This run uses the IHP SG13G2 PDK with a modified .lib file. The gates' delay, capacitance and power values were changed, so the results differ from those of the original IHP SG13G2. The other PDK files (.lef, .gds, wire RC) are unchanged.

### src/rtl/ifetch_queue.sv
// ifetch_queue: owns the fetch PC and drives the instruction memory address.
// Each word read back is captured in a small prefetch FIFO, and decode drains
// the FIFO in order through a valid/ready handshake. A redirect flushes the
// FIFO and restarts fetch at the new target.
module ifetch_queue #(
    parameter int unsigned DEPTH    = 4,
    parameter logic [31:0] RESET_PC = 32'h0000_0000
) (
    input  logic                    clk,
    input  logic                    reset,
    output logic [10:0]             imem_a,
    input  logic [31:0]             imem_rd,
    input  logic                    redirect,
    input  logic [31:0]             redirect_pc,
    output logic                    instr_valid,
    output logic [31:0]             instr,
    output logic [31:0]             instr_pc,
    input  logic                    instr_ready,
    output logic [$clog2(DEPTH):0]  count
);

    localparam int unsigned AW = $clog2(DEPTH);
    localparam int unsigned CW = AW + 1;

    typedef enum logic {
        BOOT = 1'b0,
        RUN  = 1'b1
    } state_e;

    state_e          state_q, state_d;
    logic [31:0]     fpc_q, fpc_d;
    logic [AW-1:0]   head_q, head_d;
    logic [AW-1:0]   tail_q, tail_d;
    logic [CW-1:0]   count_q, count_d;
    logic            push, pop;

    logic [31:0]     pc_mem_q   [DEPTH];
    logic [31:0]     data_mem_q [DEPTH];

    // Handshake qualifiers: pop whenever decode takes a valid head; push only
    // in RUN, never during a redirect, and only if a slot is free (or frees up).
    always_comb begin
        pop  = (count_q != '0) & instr_ready;
        push = (state_q == RUN) & ~redirect & ((count_q < CW'(DEPTH)) | pop);
    end

    // Next-state logic; redirect overrides all pointer, count and PC updates.
    always_comb begin
        state_d = state_q;
        fpc_d   = fpc_q;
        head_d  = head_q;
        tail_d  = tail_q;
        count_d = count_q + CW'(push) - CW'(pop);

        case (state_q)
            BOOT:    state_d = RUN;
            RUN:     state_d = RUN;
            default: state_d = BOOT;
        endcase

        if (push) begin
            tail_d = tail_q + AW'(1);
            fpc_d  = fpc_q + 32'd4;
        end
        if (pop) begin
            head_d = head_q + AW'(1);
        end

        if (redirect) begin
            fpc_d   = redirect_pc & ~32'h3;
            head_d  = '0;
            tail_d  = '0;
            count_d = '0;
        end
    end

    // Control registers: async reset back to BOOT with an empty queue.
    always_ff @(posedge clk or posedge reset) begin
        if (reset) begin
            state_q <= BOOT;
            fpc_q   <= RESET_PC & ~32'h3;
            head_q  <= '0;
            tail_q  <= '0;
            count_q <= '0;
        end else begin
            state_q <= state_d;
            fpc_q   <= fpc_d;
            head_q  <= head_d;
            tail_q  <= tail_d;
            count_q <= count_d;
        end
    end

    // Entry storage: capture {fpc, imem_rd} at the tail on each push.
    always_ff @(posedge clk or posedge reset) begin
        if (reset) begin
            for (int i = 0; i < int'(DEPTH); i++) begin
                pc_mem_q[i]   <= '0;
                data_mem_q[i] <= '0;
            end
        end else if (push) begin
            pc_mem_q[tail_q]   <= fpc_q;
            data_mem_q[tail_q] <= imem_rd;
        end
    end

    // Outputs: head entry is presented directly; no empty-queue bypass.
    always_comb begin
        imem_a      = fpc_q[12:2];
        instr_valid = (count_q != '0);
        instr       = data_mem_q[head_q];
        instr_pc    = pc_mem_q[head_q];
        count       = count_q;
    end

endmodule

### config.mk
export PLATFORM = ihp-sg13g2
export DESIGN_NAME = ifetch_queue
export DESIGN_NICKNAME = d
export VERILOG_FILES = /design/src/rtl/ifetch_queue.sv
export SDC_FILE = /design/constraint.sdc
export NUM_CORES = 1
export LEC_CHECK = 0
export BUFFER_PORTS_ARGS = -buffer_cell sg13g2_buf_1
export CORE_MARGIN = 18
export CORE_UTILIZATION = 59
export DETAILED_ROUTE_END_ITERATION = 10
export GPL_TIMING_DRIVEN = 0
export LIB_FILES = /design/modified/sg13g2_stdcell_typ_1p20V_25C.lib
export PLACE_DENSITY = 0.9
export SYNTH_ARGS = -nofsm -noshare
export SYNTH_HDL_FRONTEND = slang
export SYNTH_SLANG_ARGS = --single-unit
### constraint.sdc
create_clock -name clk -period 5.45 [get_ports clk]
set_input_delay 0 -clock clk [delete_from_list [all_inputs] [get_ports clk]]
set_output_delay 0 -clock clk [all_outputs]
set_load 0.02 [all_outputs]
### ihp-sg13g2_excerpts/config.mk
# Some lines of ihp-sg13g2/config.mk
# A value set with ?= is a default, which the design's own settings replace.
export DONT_USE_CELLS += \
sg13g2_lgcp_1 \
sg13g2_sighold \
sg13g2_slgcp_1 \
sg13g2_dfrbp_2
export MIN_ROUTING_LAYER    ?= Metal2
export MAX_ROUTING_LAYER    ?= Metal5
### ihp-sg13g2_excerpts/tech.lef
# Some lines of ihp-sg13g2/lef/sg13g2_tech.lef
LAYER Metal1
  TYPE ROUTING ;
  DIRECTION HORIZONTAL ;
  PITCH 0.42 ;
  WIDTH 0.16 ;
END Metal1
LAYER Metal2
  TYPE ROUTING ;
  DIRECTION VERTICAL ;
  PITCH 0.48 ;
  WIDTH 0.20 ;
END Metal2
LAYER Metal3
  TYPE ROUTING ;
  DIRECTION HORIZONTAL ;
  PITCH 0.42 ;
  WIDTH 0.20 ;
END Metal3
LAYER Metal4
  TYPE ROUTING ;
  DIRECTION VERTICAL ;
  PITCH 0.48 ;
  WIDTH 0.20 ;
END Metal4
LAYER Metal5
  TYPE ROUTING ;
  DIRECTION HORIZONTAL ;
  PITCH 0.42 ;
  WIDTH 0.20 ;
END Metal5
# Some lines of ihp-sg13g2/lef/sg13g2_stdcell.lef
SITE CoreSite
  CLASS CORE ;
  SIZE 0.48 BY 3.78 ;
END CoreSite
### ihp-sg13g2_excerpts/setRC.tcl
# Some lines of ihp-sg13g2/setRC.tcl
# Resistance in kohm and capacitance in pF, per um of wire. Final timing uses extracted values instead.
set_layer_rc -layer Metal2 -resistance 2.53519E-03 -capacitance 1.69121E-04
set_layer_rc -layer Metal3 -resistance 1.54329E-03 -capacitance 1.82832E-04
set_layer_rc -layer Metal4 -resistance 6.31424E-04 -capacitance 1.66454E-04
set_layer_rc -layer Metal5 -resistance 6.84051E-04 -capacitance 8.57431E-05
set_wire_rc -signal -resistance 2.07259E-03 -capacitance 1.73072E-04
set_wire_rc -clock -resistance 2.48603E-03 -capacitance 1.44812E-04
### ihp-sg13g2_excerpts/modified/cells.lib
/* modified .lib (not the original values) */
/* An excerpt, not the whole library; the values are the modified ones that the flow read. Cells:
   for some kinds of gate, the type with the most instances after synthesis. Some cells of the worst
   setup path after synthesis are included. Delay tables are given for some arcs of that path, cut
   to the rows and columns near its slews and loads. The other tables are samples, cut to their
   first index points. Everything else is left out. */
/* /design/modified/sg13g2_stdcell_typ_1p20V_25C.lib (modified) */
library (sg13g2_stdcell_typ_1p20V_25C) {
  delay_model : table_lookup;
  capacitive_load_unit (1,pf);
  leakage_power_unit : "1pW";
  time_unit : "1ns";
  voltage_unit : "1V";
  nom_voltage : 1.2;
  power_lut_template (POWER_7x7ds1) {
    variable_1 : input_transition_time;
    variable_2 : total_output_net_capacitance;
  }
  lu_table_template (TIMING_DELAY_7x7ds1) {
    variable_1 : input_net_transition;
    variable_2 : total_output_net_capacitance;
  }
  power_lut_template (passive_POWER_7x1ds1) {
    variable_1 : input_transition_time;
  }
  cell (sg13g2_a21oi_1) {
    area : 9.072;
    cell_leakage_power : 138.517;
    pin (Y) {
      direction : "output";
      function : "!((A1*A2)+B1)";
      timing () {
        related_pin : "A1";
        timing_sense : negative_unate;
        timing_type : combinational;
        cell_rise (TIMING_DELAY_7x7ds1) {
          index_1 ("0.0186, 0.0966, 0.174");
          index_2 ("0.001, 0.0234, 0.039");
          values ( \
            "0.0379973, 0.144749, 0.217676", \
            "0.0588447, 0.171041, 0.244311", \
            "0.0702566, 0.193146, 0.267349" \
          );
        }
      }
    }
    pin (A1) {
      direction : "input";
      capacitance : 0.00319476;
    }
    pin (A2) {
      direction : "input";
      capacitance : 0.00323246;
    }
    pin (B1) {
      direction : "input";
      capacitance : 0.00305099;
    }
  }
  cell (sg13g2_and4_1) {
    area : 14.5152;
    cell_leakage_power : 130.642;
    pin (X) {
      direction : "output";
      function : "(A*B*C*D)";
      timing () {
        related_pin : "A";
        timing_sense : positive_unate;
        timing_type : combinational;
        cell_rise (TIMING_DELAY_7x7ds1) {
          index_1 ("0.0186, 0.0966, 0.174");
          index_2 ("0.001, 0.0234, 0.039");
          values ( \
            "0.0876129, 0.15142, 0.186508", \
            "0.110772, 0.175108, 0.210133", \
            "0.129687, 0.194729, 0.229987" \
          );
        }
      }
    }
    pin (A) {
      direction : "input";
      capacitance : 0.00187212;
    }
    pin (B) {
      direction : "input";
      capacitance : 0.00197167;
    }
    pin (C) {
      direction : "input";
      capacitance : 0.00196804;
    }
    pin (D) {
      direction : "input";
      capacitance : 0.00197433;
    }
  }
  cell (sg13g2_buf_1) {
    area : 7.2576;
    cell_leakage_power : 165.475;
    pin (X) {
      direction : "output";
      function : "A";
      internal_power () {
        related_pin : "A";
        rise_power (POWER_7x7ds1) {
          index_1 ("0.0186, 0.0966");
          index_2 ("0.001, 0.0234, 0.039");
          values ( \
            "0.00765732, 0.00820672, 0.00819261", \
            "0.00729369, 0.00774401, 0.00784692" \
          );
        }
      }
    }
    pin (A) {
      direction : "input";
      capacitance : 0.00233129;
    }
  }
  cell (sg13g2_buf_4) {
    area : 14.5152;
    pin (X) {
      direction : "output";
      function : "A";
      timing () {
        related_pin : "A";
        timing_sense : positive_unate;
        timing_type : combinational;
        cell_fall (TIMING_DELAY_7x7ds1) {
          index_1 ("0.0186, 0.0966");
          index_2 ("0.001, 0.0936, 0.156");
          values ( \
            "0.0449601, 0.0911851, 0.116682", \
            "0.0718885, 0.11884, 0.14445" \
          );
        }
      }
    }
    pin (A) {
      direction : "input";
      capacitance : 0.00381321;
    }
  }
  cell (sg13g2_dfrbpq_1) {
    area : 48.9888;
    cell_leakage_power : 745.353;
    pin (Q) {
      direction : "output";
      function : "IQ";
      timing () {
        related_pin : "CLK";
        timing_sense : non_unate;
        timing_type : rising_edge;
        cell_fall (TIMING_DELAY_7x7ds1) {
          index_1 ("0.0186, 0.0966");
          index_2 ("0.001, 0.0234, 0.039");
          values ( \
            "0.168171, 0.227939, 0.265667", \
            "0.209164, 0.26907, 0.306947" \
          );
        }
      }
    }
    pin (CLK) {
      direction : "input";
      capacitance : 0.00199417;
      internal_power () {
        rise_power (passive_POWER_7x1ds1) {
          index_1 ("0.0186, 0.0966");
          values ( \
            "0.0152446, 0.0147115" \
          );
        }
      }
    }
    pin (D) {
      direction : "input";
      capacitance : 0.00102213;
    }
    pin (RESET_B) {
      direction : "input";
      capacitance : 0.0036624;
    }
    ff (IQ,IQN) {
      clear : "RESET_B'";
      clocked_on : "CLK";
      next_state : "D";
    }
  }
  cell (sg13g2_inv_1) {
    area : 5.4432;
    cell_leakage_power : 91.3546;
    pin (Y) {
      direction : "output";
      function : "!(A)";
      timing () {
        related_pin : "A";
        timing_sense : negative_unate;
        timing_type : combinational;
        cell_rise (TIMING_DELAY_7x7ds1) {
          index_1 ("0.0186, 0.0966, 0.174");
          index_2 ("0.001, 0.0234, 0.039");
          values ( \
            "0.0168631, 0.0696155, 0.105072", \
            "0.0326634, 0.104451, 0.14132", \
            "0.0405566, 0.132045, 0.173214" \
          );
        }
      }
    }
    pin (A) {
      direction : "input";
      capacitance : 0.00220794;
    }
  }
  cell (sg13g2_mux2_1) {
    area : 18.144;
    cell_leakage_power : 226.632;
    pin (X) {
      direction : "output";
      function : "(!S*A0)+(S*A1)";
      timing () {
        related_pin : "A0";
        timing_sense : positive_unate;
        timing_type : combinational;
        cell_rise (TIMING_DELAY_7x7ds1) {
          index_1 ("0.0186, 0.0966");
          index_2 ("0.001, 0.0234, 0.039");
          values ( \
            "0.0847611, 0.160528, 0.208152", \
            "0.122863, 0.198986, 0.246714" \
          );
        }
      }
      internal_power () {
        related_pin : "S";
        rise_power (POWER_7x7ds1) {
          index_1 ("0.0186, 0.0966, 0.174");
          index_2 ("0.001, 0.0234");
          values ( \
            "0.011346, 0.0118217", \
            "0.0112318, 0.0116834", \
            "0.0111928, 0.0115559" \
          );
        }
      }
    }
    pin (A0) {
      direction : "input";
      capacitance : 0.00261372;
    }
    pin (A1) {
      direction : "input";
      capacitance : 0.00271153;
    }
    pin (S) {
      direction : "input";
      capacitance : 0.00474729;
    }
  }
  cell (sg13g2_nand2_1) {
    area : 7.2576;
    cell_leakage_power : 78.8082;
    pin (Y) {
      direction : "output";
      function : "!(A*B)";
    }
    pin (A) {
      direction : "input";
      capacitance : 0.00277049;
    }
    pin (B) {
      direction : "input";
      capacitance : 0.002859;
    }
  }
  cell (sg13g2_nand3_1) {
    area : 9.072;
    pin (Y) {
      direction : "output";
      function : "!(A*B*C)";
      timing () {
        related_pin : "A";
        timing_sense : negative_unate;
        timing_type : combinational;
        cell_fall (TIMING_DELAY_7x7ds1) {
          index_1 ("0.174, 0.3294");
          index_2 ("0.001, 0.0234, 0.039");
          values ( \
            "0.0667939, 0.196817, 0.271264", \
            "0.0843539, 0.242741, 0.324577" \
          );
        }
      }
    }
    pin (A) {
      direction : "input";
      capacitance : 0.00276458;
    }
    pin (B) {
      direction : "input";
      capacitance : 0.00288911;
    }
    pin (C) {
      direction : "input";
      capacitance : 0.00286;
    }
  }
  cell (sg13g2_nor2_1) {
    area : 7.2576;
    cell_leakage_power : 113.605;
    pin (Y) {
      direction : "output";
      function : "!(A+B)";
    }
    pin (A) {
      direction : "input";
      capacitance : 0.00255417;
    }
    pin (B) {
      direction : "input";
      capacitance : 0.00245201;
    }
  }
  cell (sg13g2_nor4_2) {
    area : 21.7728;
    pin (Y) {
      direction : "output";
      function : "!(A+B+C+D)";
      timing () {
        related_pin : "C";
        timing_sense : negative_unate;
        timing_type : combinational;
        cell_rise (TIMING_DELAY_7x7ds1) {
          index_1 ("0.0186, 0.0966, 0.174");
          index_2 ("0.001, 0.0468, 0.078");
          values ( \
            "0.107043, 0.428812, 0.644609", \
            "0.134743, 0.459376, 0.675826", \
            "0.153364, 0.487793, 0.704523" \
          );
        }
      }
    }
    pin (A) {
      direction : "input";
      capacitance : 0.00483746;
    }
    pin (B) {
      direction : "input";
      capacitance : 0.00480241;
    }
    pin (C) {
      direction : "input";
      capacitance : 0.00476453;
    }
    pin (D) {
      direction : "input";
      capacitance : 0.00464853;
    }
  }
  cell (sg13g2_o21ai_1) {
    area : 9.072;
    cell_leakage_power : 100.046;
    pin (Y) {
      direction : "output";
      function : "!((A1+A2)*B1)";
      timing () {
        related_pin : "A1";
        timing_sense : negative_unate;
        timing_type : combinational;
        cell_rise (TIMING_DELAY_7x7ds1) {
          index_1 ("0.0186, 0.0966");
          index_2 ("0.001, 0.0234, 0.039");
          values ( \
            "0.078873, 0.26388, 0.390561", \
            "0.112511, 0.302118, 0.429133" \
          );
        }
      }
    }
    pin (A1) {
      direction : "input";
      capacitance : 0.00296696;
    }
    pin (A2) {
      direction : "input";
      capacitance : 0.00293973;
    }
    pin (B1) {
      direction : "input";
      capacitance : 0.00282447;
    }
  }
  cell (sg13g2_or4_1) {
    area : 14.5152;
    cell_leakage_power : 107.975;
    pin (X) {
      direction : "output";
      function : "(A+B+C+D)";
      timing () {
        related_pin : "D";
        timing_sense : positive_unate;
        timing_type : combinational;
        cell_fall (TIMING_DELAY_7x7ds1) {
          index_1 ("0.0186, 0.0966");
          index_2 ("0.001, 0.0234, 0.039");
          values ( \
            "0.170268, 0.275201, 0.325895", \
            "0.201557, 0.306919, 0.357153" \
          );
        }
      }
    }
    pin (A) {
      direction : "input";
      capacitance : 0.00253609;
    }
    pin (B) {
      direction : "input";
      capacitance : 0.00244721;
    }
    pin (C) {
      direction : "input";
      capacitance : 0.0024151;
    }
    pin (D) {
      direction : "input";
      capacitance : 0.00233464;
    }
  }
  cell (sg13g2_tiehi) {
    area : 7.2576;
    cell_leakage_power : 43.5496;
    pin (L_HI) {
      direction : "output";
      function : "1";
    }
  }
  cell (sg13g2_xnor2_1) {
    area : 14.5152;
    cell_leakage_power : 185.029;
    pin (Y) {
      direction : "output";
      function : "!(A^B)";
      timing () {
        related_pin : "A";
        timing_sense : non_unate;
        timing_type : combinational;
        cell_rise (TIMING_DELAY_7x7ds1) {
          index_1 ("0.0186, 0.0966, 0.174");
          index_2 ("0.001, 0.0234, 0.039");
          values ( \
            "0.0380773, 0.13049, 0.193443", \
            "0.0573565, 0.153008, 0.216215", \
            "0.069333, 0.172457, 0.23621" \
          );
        }
      }
    }
    pin (A) {
      direction : "input";
      capacitance : 0.0053407;
    }
    pin (B) {
      direction : "input";
      capacitance : 0.00483389;
    }
  }
}
(results with the modified .lib)
The excerpt's cells in the synthesized netlist --
Cells by type:
- dfrbpq_1 | count 286, area 14010.8 um^2
- mux2_1 | count 249, area 4517.9 um^2
- buf_1 | count 52, area 377.4 um^2
- nand2_1 | count 40, area 290.3 um^2
- o21ai_1 | count 31, area 281.2 um^2
- nand3_1 | count 26, area 235.9 um^2
- xnor2_1 | count 16, area 232.2 um^2
- nor2_1 | count 16, area 116.1 um^2
- inv_1 | count 13, area 70.8 um^2
- buf_4 | count 6, area 87.1 um^2
- or4_1 | count 6, area 87.1 um^2
- a21oi_1 | count 5, area 45.4 um^2
- nor4_2 | count 3, area 65.3 um^2
- and4_1 | count 2, area 29.0 um^2
- tiehi | count 1, area 7.3 um^2
- types not in the excerpt (19) | count 161, area 3465.4 um^2
- all cells | count 913, area 23919.2 um^2

Cell delays on the worst setup path before layout --
No wires, ideal clock.
Launch: kind register -> register, clock arrival at the launching flip-flop 0.0000 ns
Arc by arc:
- dfrbpq_1 | pins CLK->Q, transitions rise->fall, slew at the input 0.0000 ns, load capacitance 0.0373 pF, cell delay 0.2516 ns
- buf_16 | pins A->X, transitions fall->fall, slew at the input 0.1307 ns, load capacitance 0.0179 pF, cell delay 0.0822 ns
- nor2b_2 | pins B_N->Y, transitions fall->fall, slew at the input 0.0171 ns, load capacitance 0.0087 pF, cell delay 0.0928 ns
- buf_8 | pins A->X, transitions fall->fall, slew at the input 0.0365 ns, load capacitance 0.0216 pF, cell delay 0.0568 ns
- nor4_2 | pins C->Y, transitions fall->rise, slew at the input 0.0175 ns, load capacitance 0.0126 pF, cell delay 0.1883 ns
- nand3_1 | pins A->Y, transitions rise->fall, slew at the input 0.1965 ns, load capacitance 0.0084 pF, cell delay 0.1135 ns
- buf_4 | pins A->X, transitions fall->fall, slew at the input 0.0931 ns, load capacitance 0.0263 pF, cell delay 0.0835 ns
- or4_1 | pins D->X, transitions fall->fall, slew at the input 0.0266 ns, load capacitance 0.0027 pF, cell delay 0.1817 ns
- nand3_1 | pins C->Y, transitions fall->rise, slew at the input 0.0505 ns, load capacitance 0.0010 pF, cell delay 0.0342 ns
End of the path: arrival time 1.0846 ns, data required time 5.3226 ns, path slack 4.2380 ns

(results with the modified .lib)
==> impl_results.md <==
* Power density cells at 293.2 nW/um2
* DRT Pass-1 Iters at 4
* Max-fanout violation count at 0
* Headroom to the max-slew limit at 84.95%
* Port bufs at 140
* Clock skew at 0.006755 ns
* CTS Hold Bufs at 46
* Core area at 40200 um2
* Grt ovf at 0
* Layout fillers at 1520
* Sequential fraction of the synthesis area at 58.58%
* Crit-path slowest cell: mux4_1
* Total GRT Usage at 11.30%
* Worst slew pin tran at 0.3772 ns
* First-pass GRT wire length at 73.00 mm
* Metal4 usage at 0.4173%
* Crit-path cells: buf_1 -> buf_1 -> buf_1 -> buf_1 -> mux4_1 -> buf_1
* Final #Nets at 1325
* Startpoint types: flip-flop
* Final hold vios at 0
* CTS tree: done
* Well-tap cell count at 0
* Worst skew pair latency at 0.21 ns
* Post-route design area at 28570 um2
* Die area at 56340 um2
* Cells after Synth at 913
* ANT cells at 0
* Synth unique cells at 34
* Hold Slack at 0.01770 ns
* Post-synthesis register bit count at 286
* CP dominant cell by count: buf_1
* Drt via density at 6.898
* Peak supply drop at 4.236 mV
* Cell taking the most area after synthesis: dfrbpq_1
* Synth warnings at 1
* CP bufs+invs at 5
* CTS clk-pin slew, worst paths at 0.02 ns
* H-tree depth at 3
* Share of layout cells above drive strength 1 at 8.571%
* Finished Layout Cells at 1260
* CP endpoint kind: output port
* Row Count at 53
* Pin count of the biggest net entering global routing at 9
* Minimum clock period at 1.587 ns
* Routed wire per std cell at 38.42 um
* Post-Route WL at 48.40 mm
* Vias in the first global route at 9337
* Area post-placement at 25700 um2
* CP delay by family, top: buffers and inverters
* Metal2 Use GR at 28.88%
* Detail Placement HPWL at 34.17 mm
* Mapped Area at 23920 um2
* Post-CTS resize count at 0
* CTS Buf Count at 45
* Fin. max-slew vios at 0
* Final setup vio count at 0
* RSZ-0062 raised after global routing: no
* Outcome: completed
* Clock root buffer: buf_8
* Io pins at 147
* Setup tns final at 0 ns
* Clk sink count at 286
* Crit Path Class: flip-flop to output port
* Cell count after placement at 1159
* Antenna violations before repair at 0
* GR Util Metal3 at 17.13%
* DRT iter0 DRCs at 512
* Slowest Stage Delay on Critical Path at 0.38 ns
* Total number of vias at 8692
* Longest Clk Path Bufs at 3
* Register-to-register setup slack at 3.91 ns
* CP max FO at 8
* HP Class: input port to flip-flop
* Synth area leaders: dfrbpq_1, mux2_1, mux4_1
* CP Data Required Time at 5.45 ns
* Most Crowded Layer GR: Metal2
* Max Fclk at 0.6300 GHz
* Data arrival, critical path at 1.59 ns
* Post-synth top area share at 58.58%
* Leakage Power at 956.6 nW
* Detail Route Antenna Nets at 0
* DIE HEIGHT at 237.4 um
* Initial core utilization at 59.51%
* Mean post-synth cell area at 26.20 um2
* Final period utilization at 29.13%
* # Post-CTS Setup Buffers at 0
* Horiz. Die Dim at 237.4 um
* Max capacitance violation total at 0
* Area grow syn2layout at 19.45%
* Utilization after layout at 71.08%
* Drc violations at 0
* Gpl congestion at 0.5226
==> synth_stat cells, drive strengths merged <==
cell,number
nand2b,4
nor2,16
nand3,26
tielo,1
xnor2,16
inv,13
and3,1
a21oi,5
nand4,8
and4,2
a21o,1
mux4,62
or2,2
nor4,9
xor2,11
nor2b,5
or4,6
dfrbpq,286
nor3,10
o21ai,31
or3,1
a22oi,2
nand2,41
tiehi,1
buf,104
mux2,249
==> layer usage <==
layer	vias up	routed length [um]
Metal2	4206	26240
Metal5	-	5
Metal3	217	20650
Metal4	4	1506
Metal1	4265	-
==> kinds of logic after synthesis <==
family,share of synthesized area [%]
buffers and inverters,4.377
multiplexers,28.76
XOR/XNOR,1.638
AO/OA/AOI/OAI,1.509
AND/OR/NAND/NOR,5.075
flip-flops,58.58
other,0.06068
==> worst reg2reg max path, delay by kind of cell, from the launching register on <==
kind          cells  stage delay, ns
buf+inv           5            0.59
simple gates      3            0.36
mux               1            0.24
flops             1            0.22
==> layout by cell type, fill, tap and decap left out, types with 13 or more instances in the layout <==
cell and n:
dfrbpq_1 286, buf_1 297, buf_16 41, o21ai_1 31, mux2_1 249, mux4_1 62, dlygate4sd3_1 51, buf_2 41
nor2_1 16, inv_1 13, xnor2_1 16, buf_8 13, nand3_1 26, nand2_1 40
==> state kept, by name (all words and copies together) (netlist names) <==
| signal | flops |
|---|---|
| data_mem_q | 128 |
| pc_mem_q | 120 |
| fpc_q | 30 |
| count | 3 |
| head_q | 2 |
| tail_q | 2 |
| state_q | 1 |
==> metrics by stage <==
stage                     worst slack [ns]  total power, mW
after floorplan                      2.311            5.909
after global placement              0.9659            6.189
after detailed placement             3.919            6.204
after CTS                            3.824            8.370
after global routing                 3.739            8.563
final                                3.863            8.376
==> area by class of cell <==
type	instances	area, um2	share of cell area (%)
Sequential cell	286	14010	49.04
Multi-Input combinational cell	508	8847	30.96
Timing Repair Buffer	296	2611	9.138
Clock buffer	49	2027	7.093
Buffer	104	976.1	3.417
Inverter	13	70.76	0.2477
Tie cell	3	21.77	0.07620
Clock inverter	1	7.258	0.02540
==> where the power goes <==
group	switching, mW	internal, mW	total, mW
sequential	0.191	4.97	5.16
combinational	0.403	0.666	1.07
clock	0.555	1.59	2.15
total	1.15	7.23	8.38
==> path summary, 6_finish.rpt <==
check                                                  end                     from  cells past startpoint
worst min-delay path            data_mem_q[38]$_DFFE_PP0P_               imem_rd[6]                      2
worst max register to register    pc_mem_q[50]$_DFFE_PP0P_       count[2]$_DFF_PP0_                      9
min in group asynchronous       data_mem_q[93]$_DFFE_PP0P_                    reset                      4
max in group asynchronous            fpc_q[14]$_DFFE_PP0P_                    reset                      7
worst min register to register     pc_mem_q[4]$_DFFE_PP0P_  pc_mem_q[4]$_DFFE_PP0P_                      1
worst max-delay path                          instr_pc[14]    head_q[0]$_DFFE_PP0P_                      6
Power figures use the tool's default switching activity.
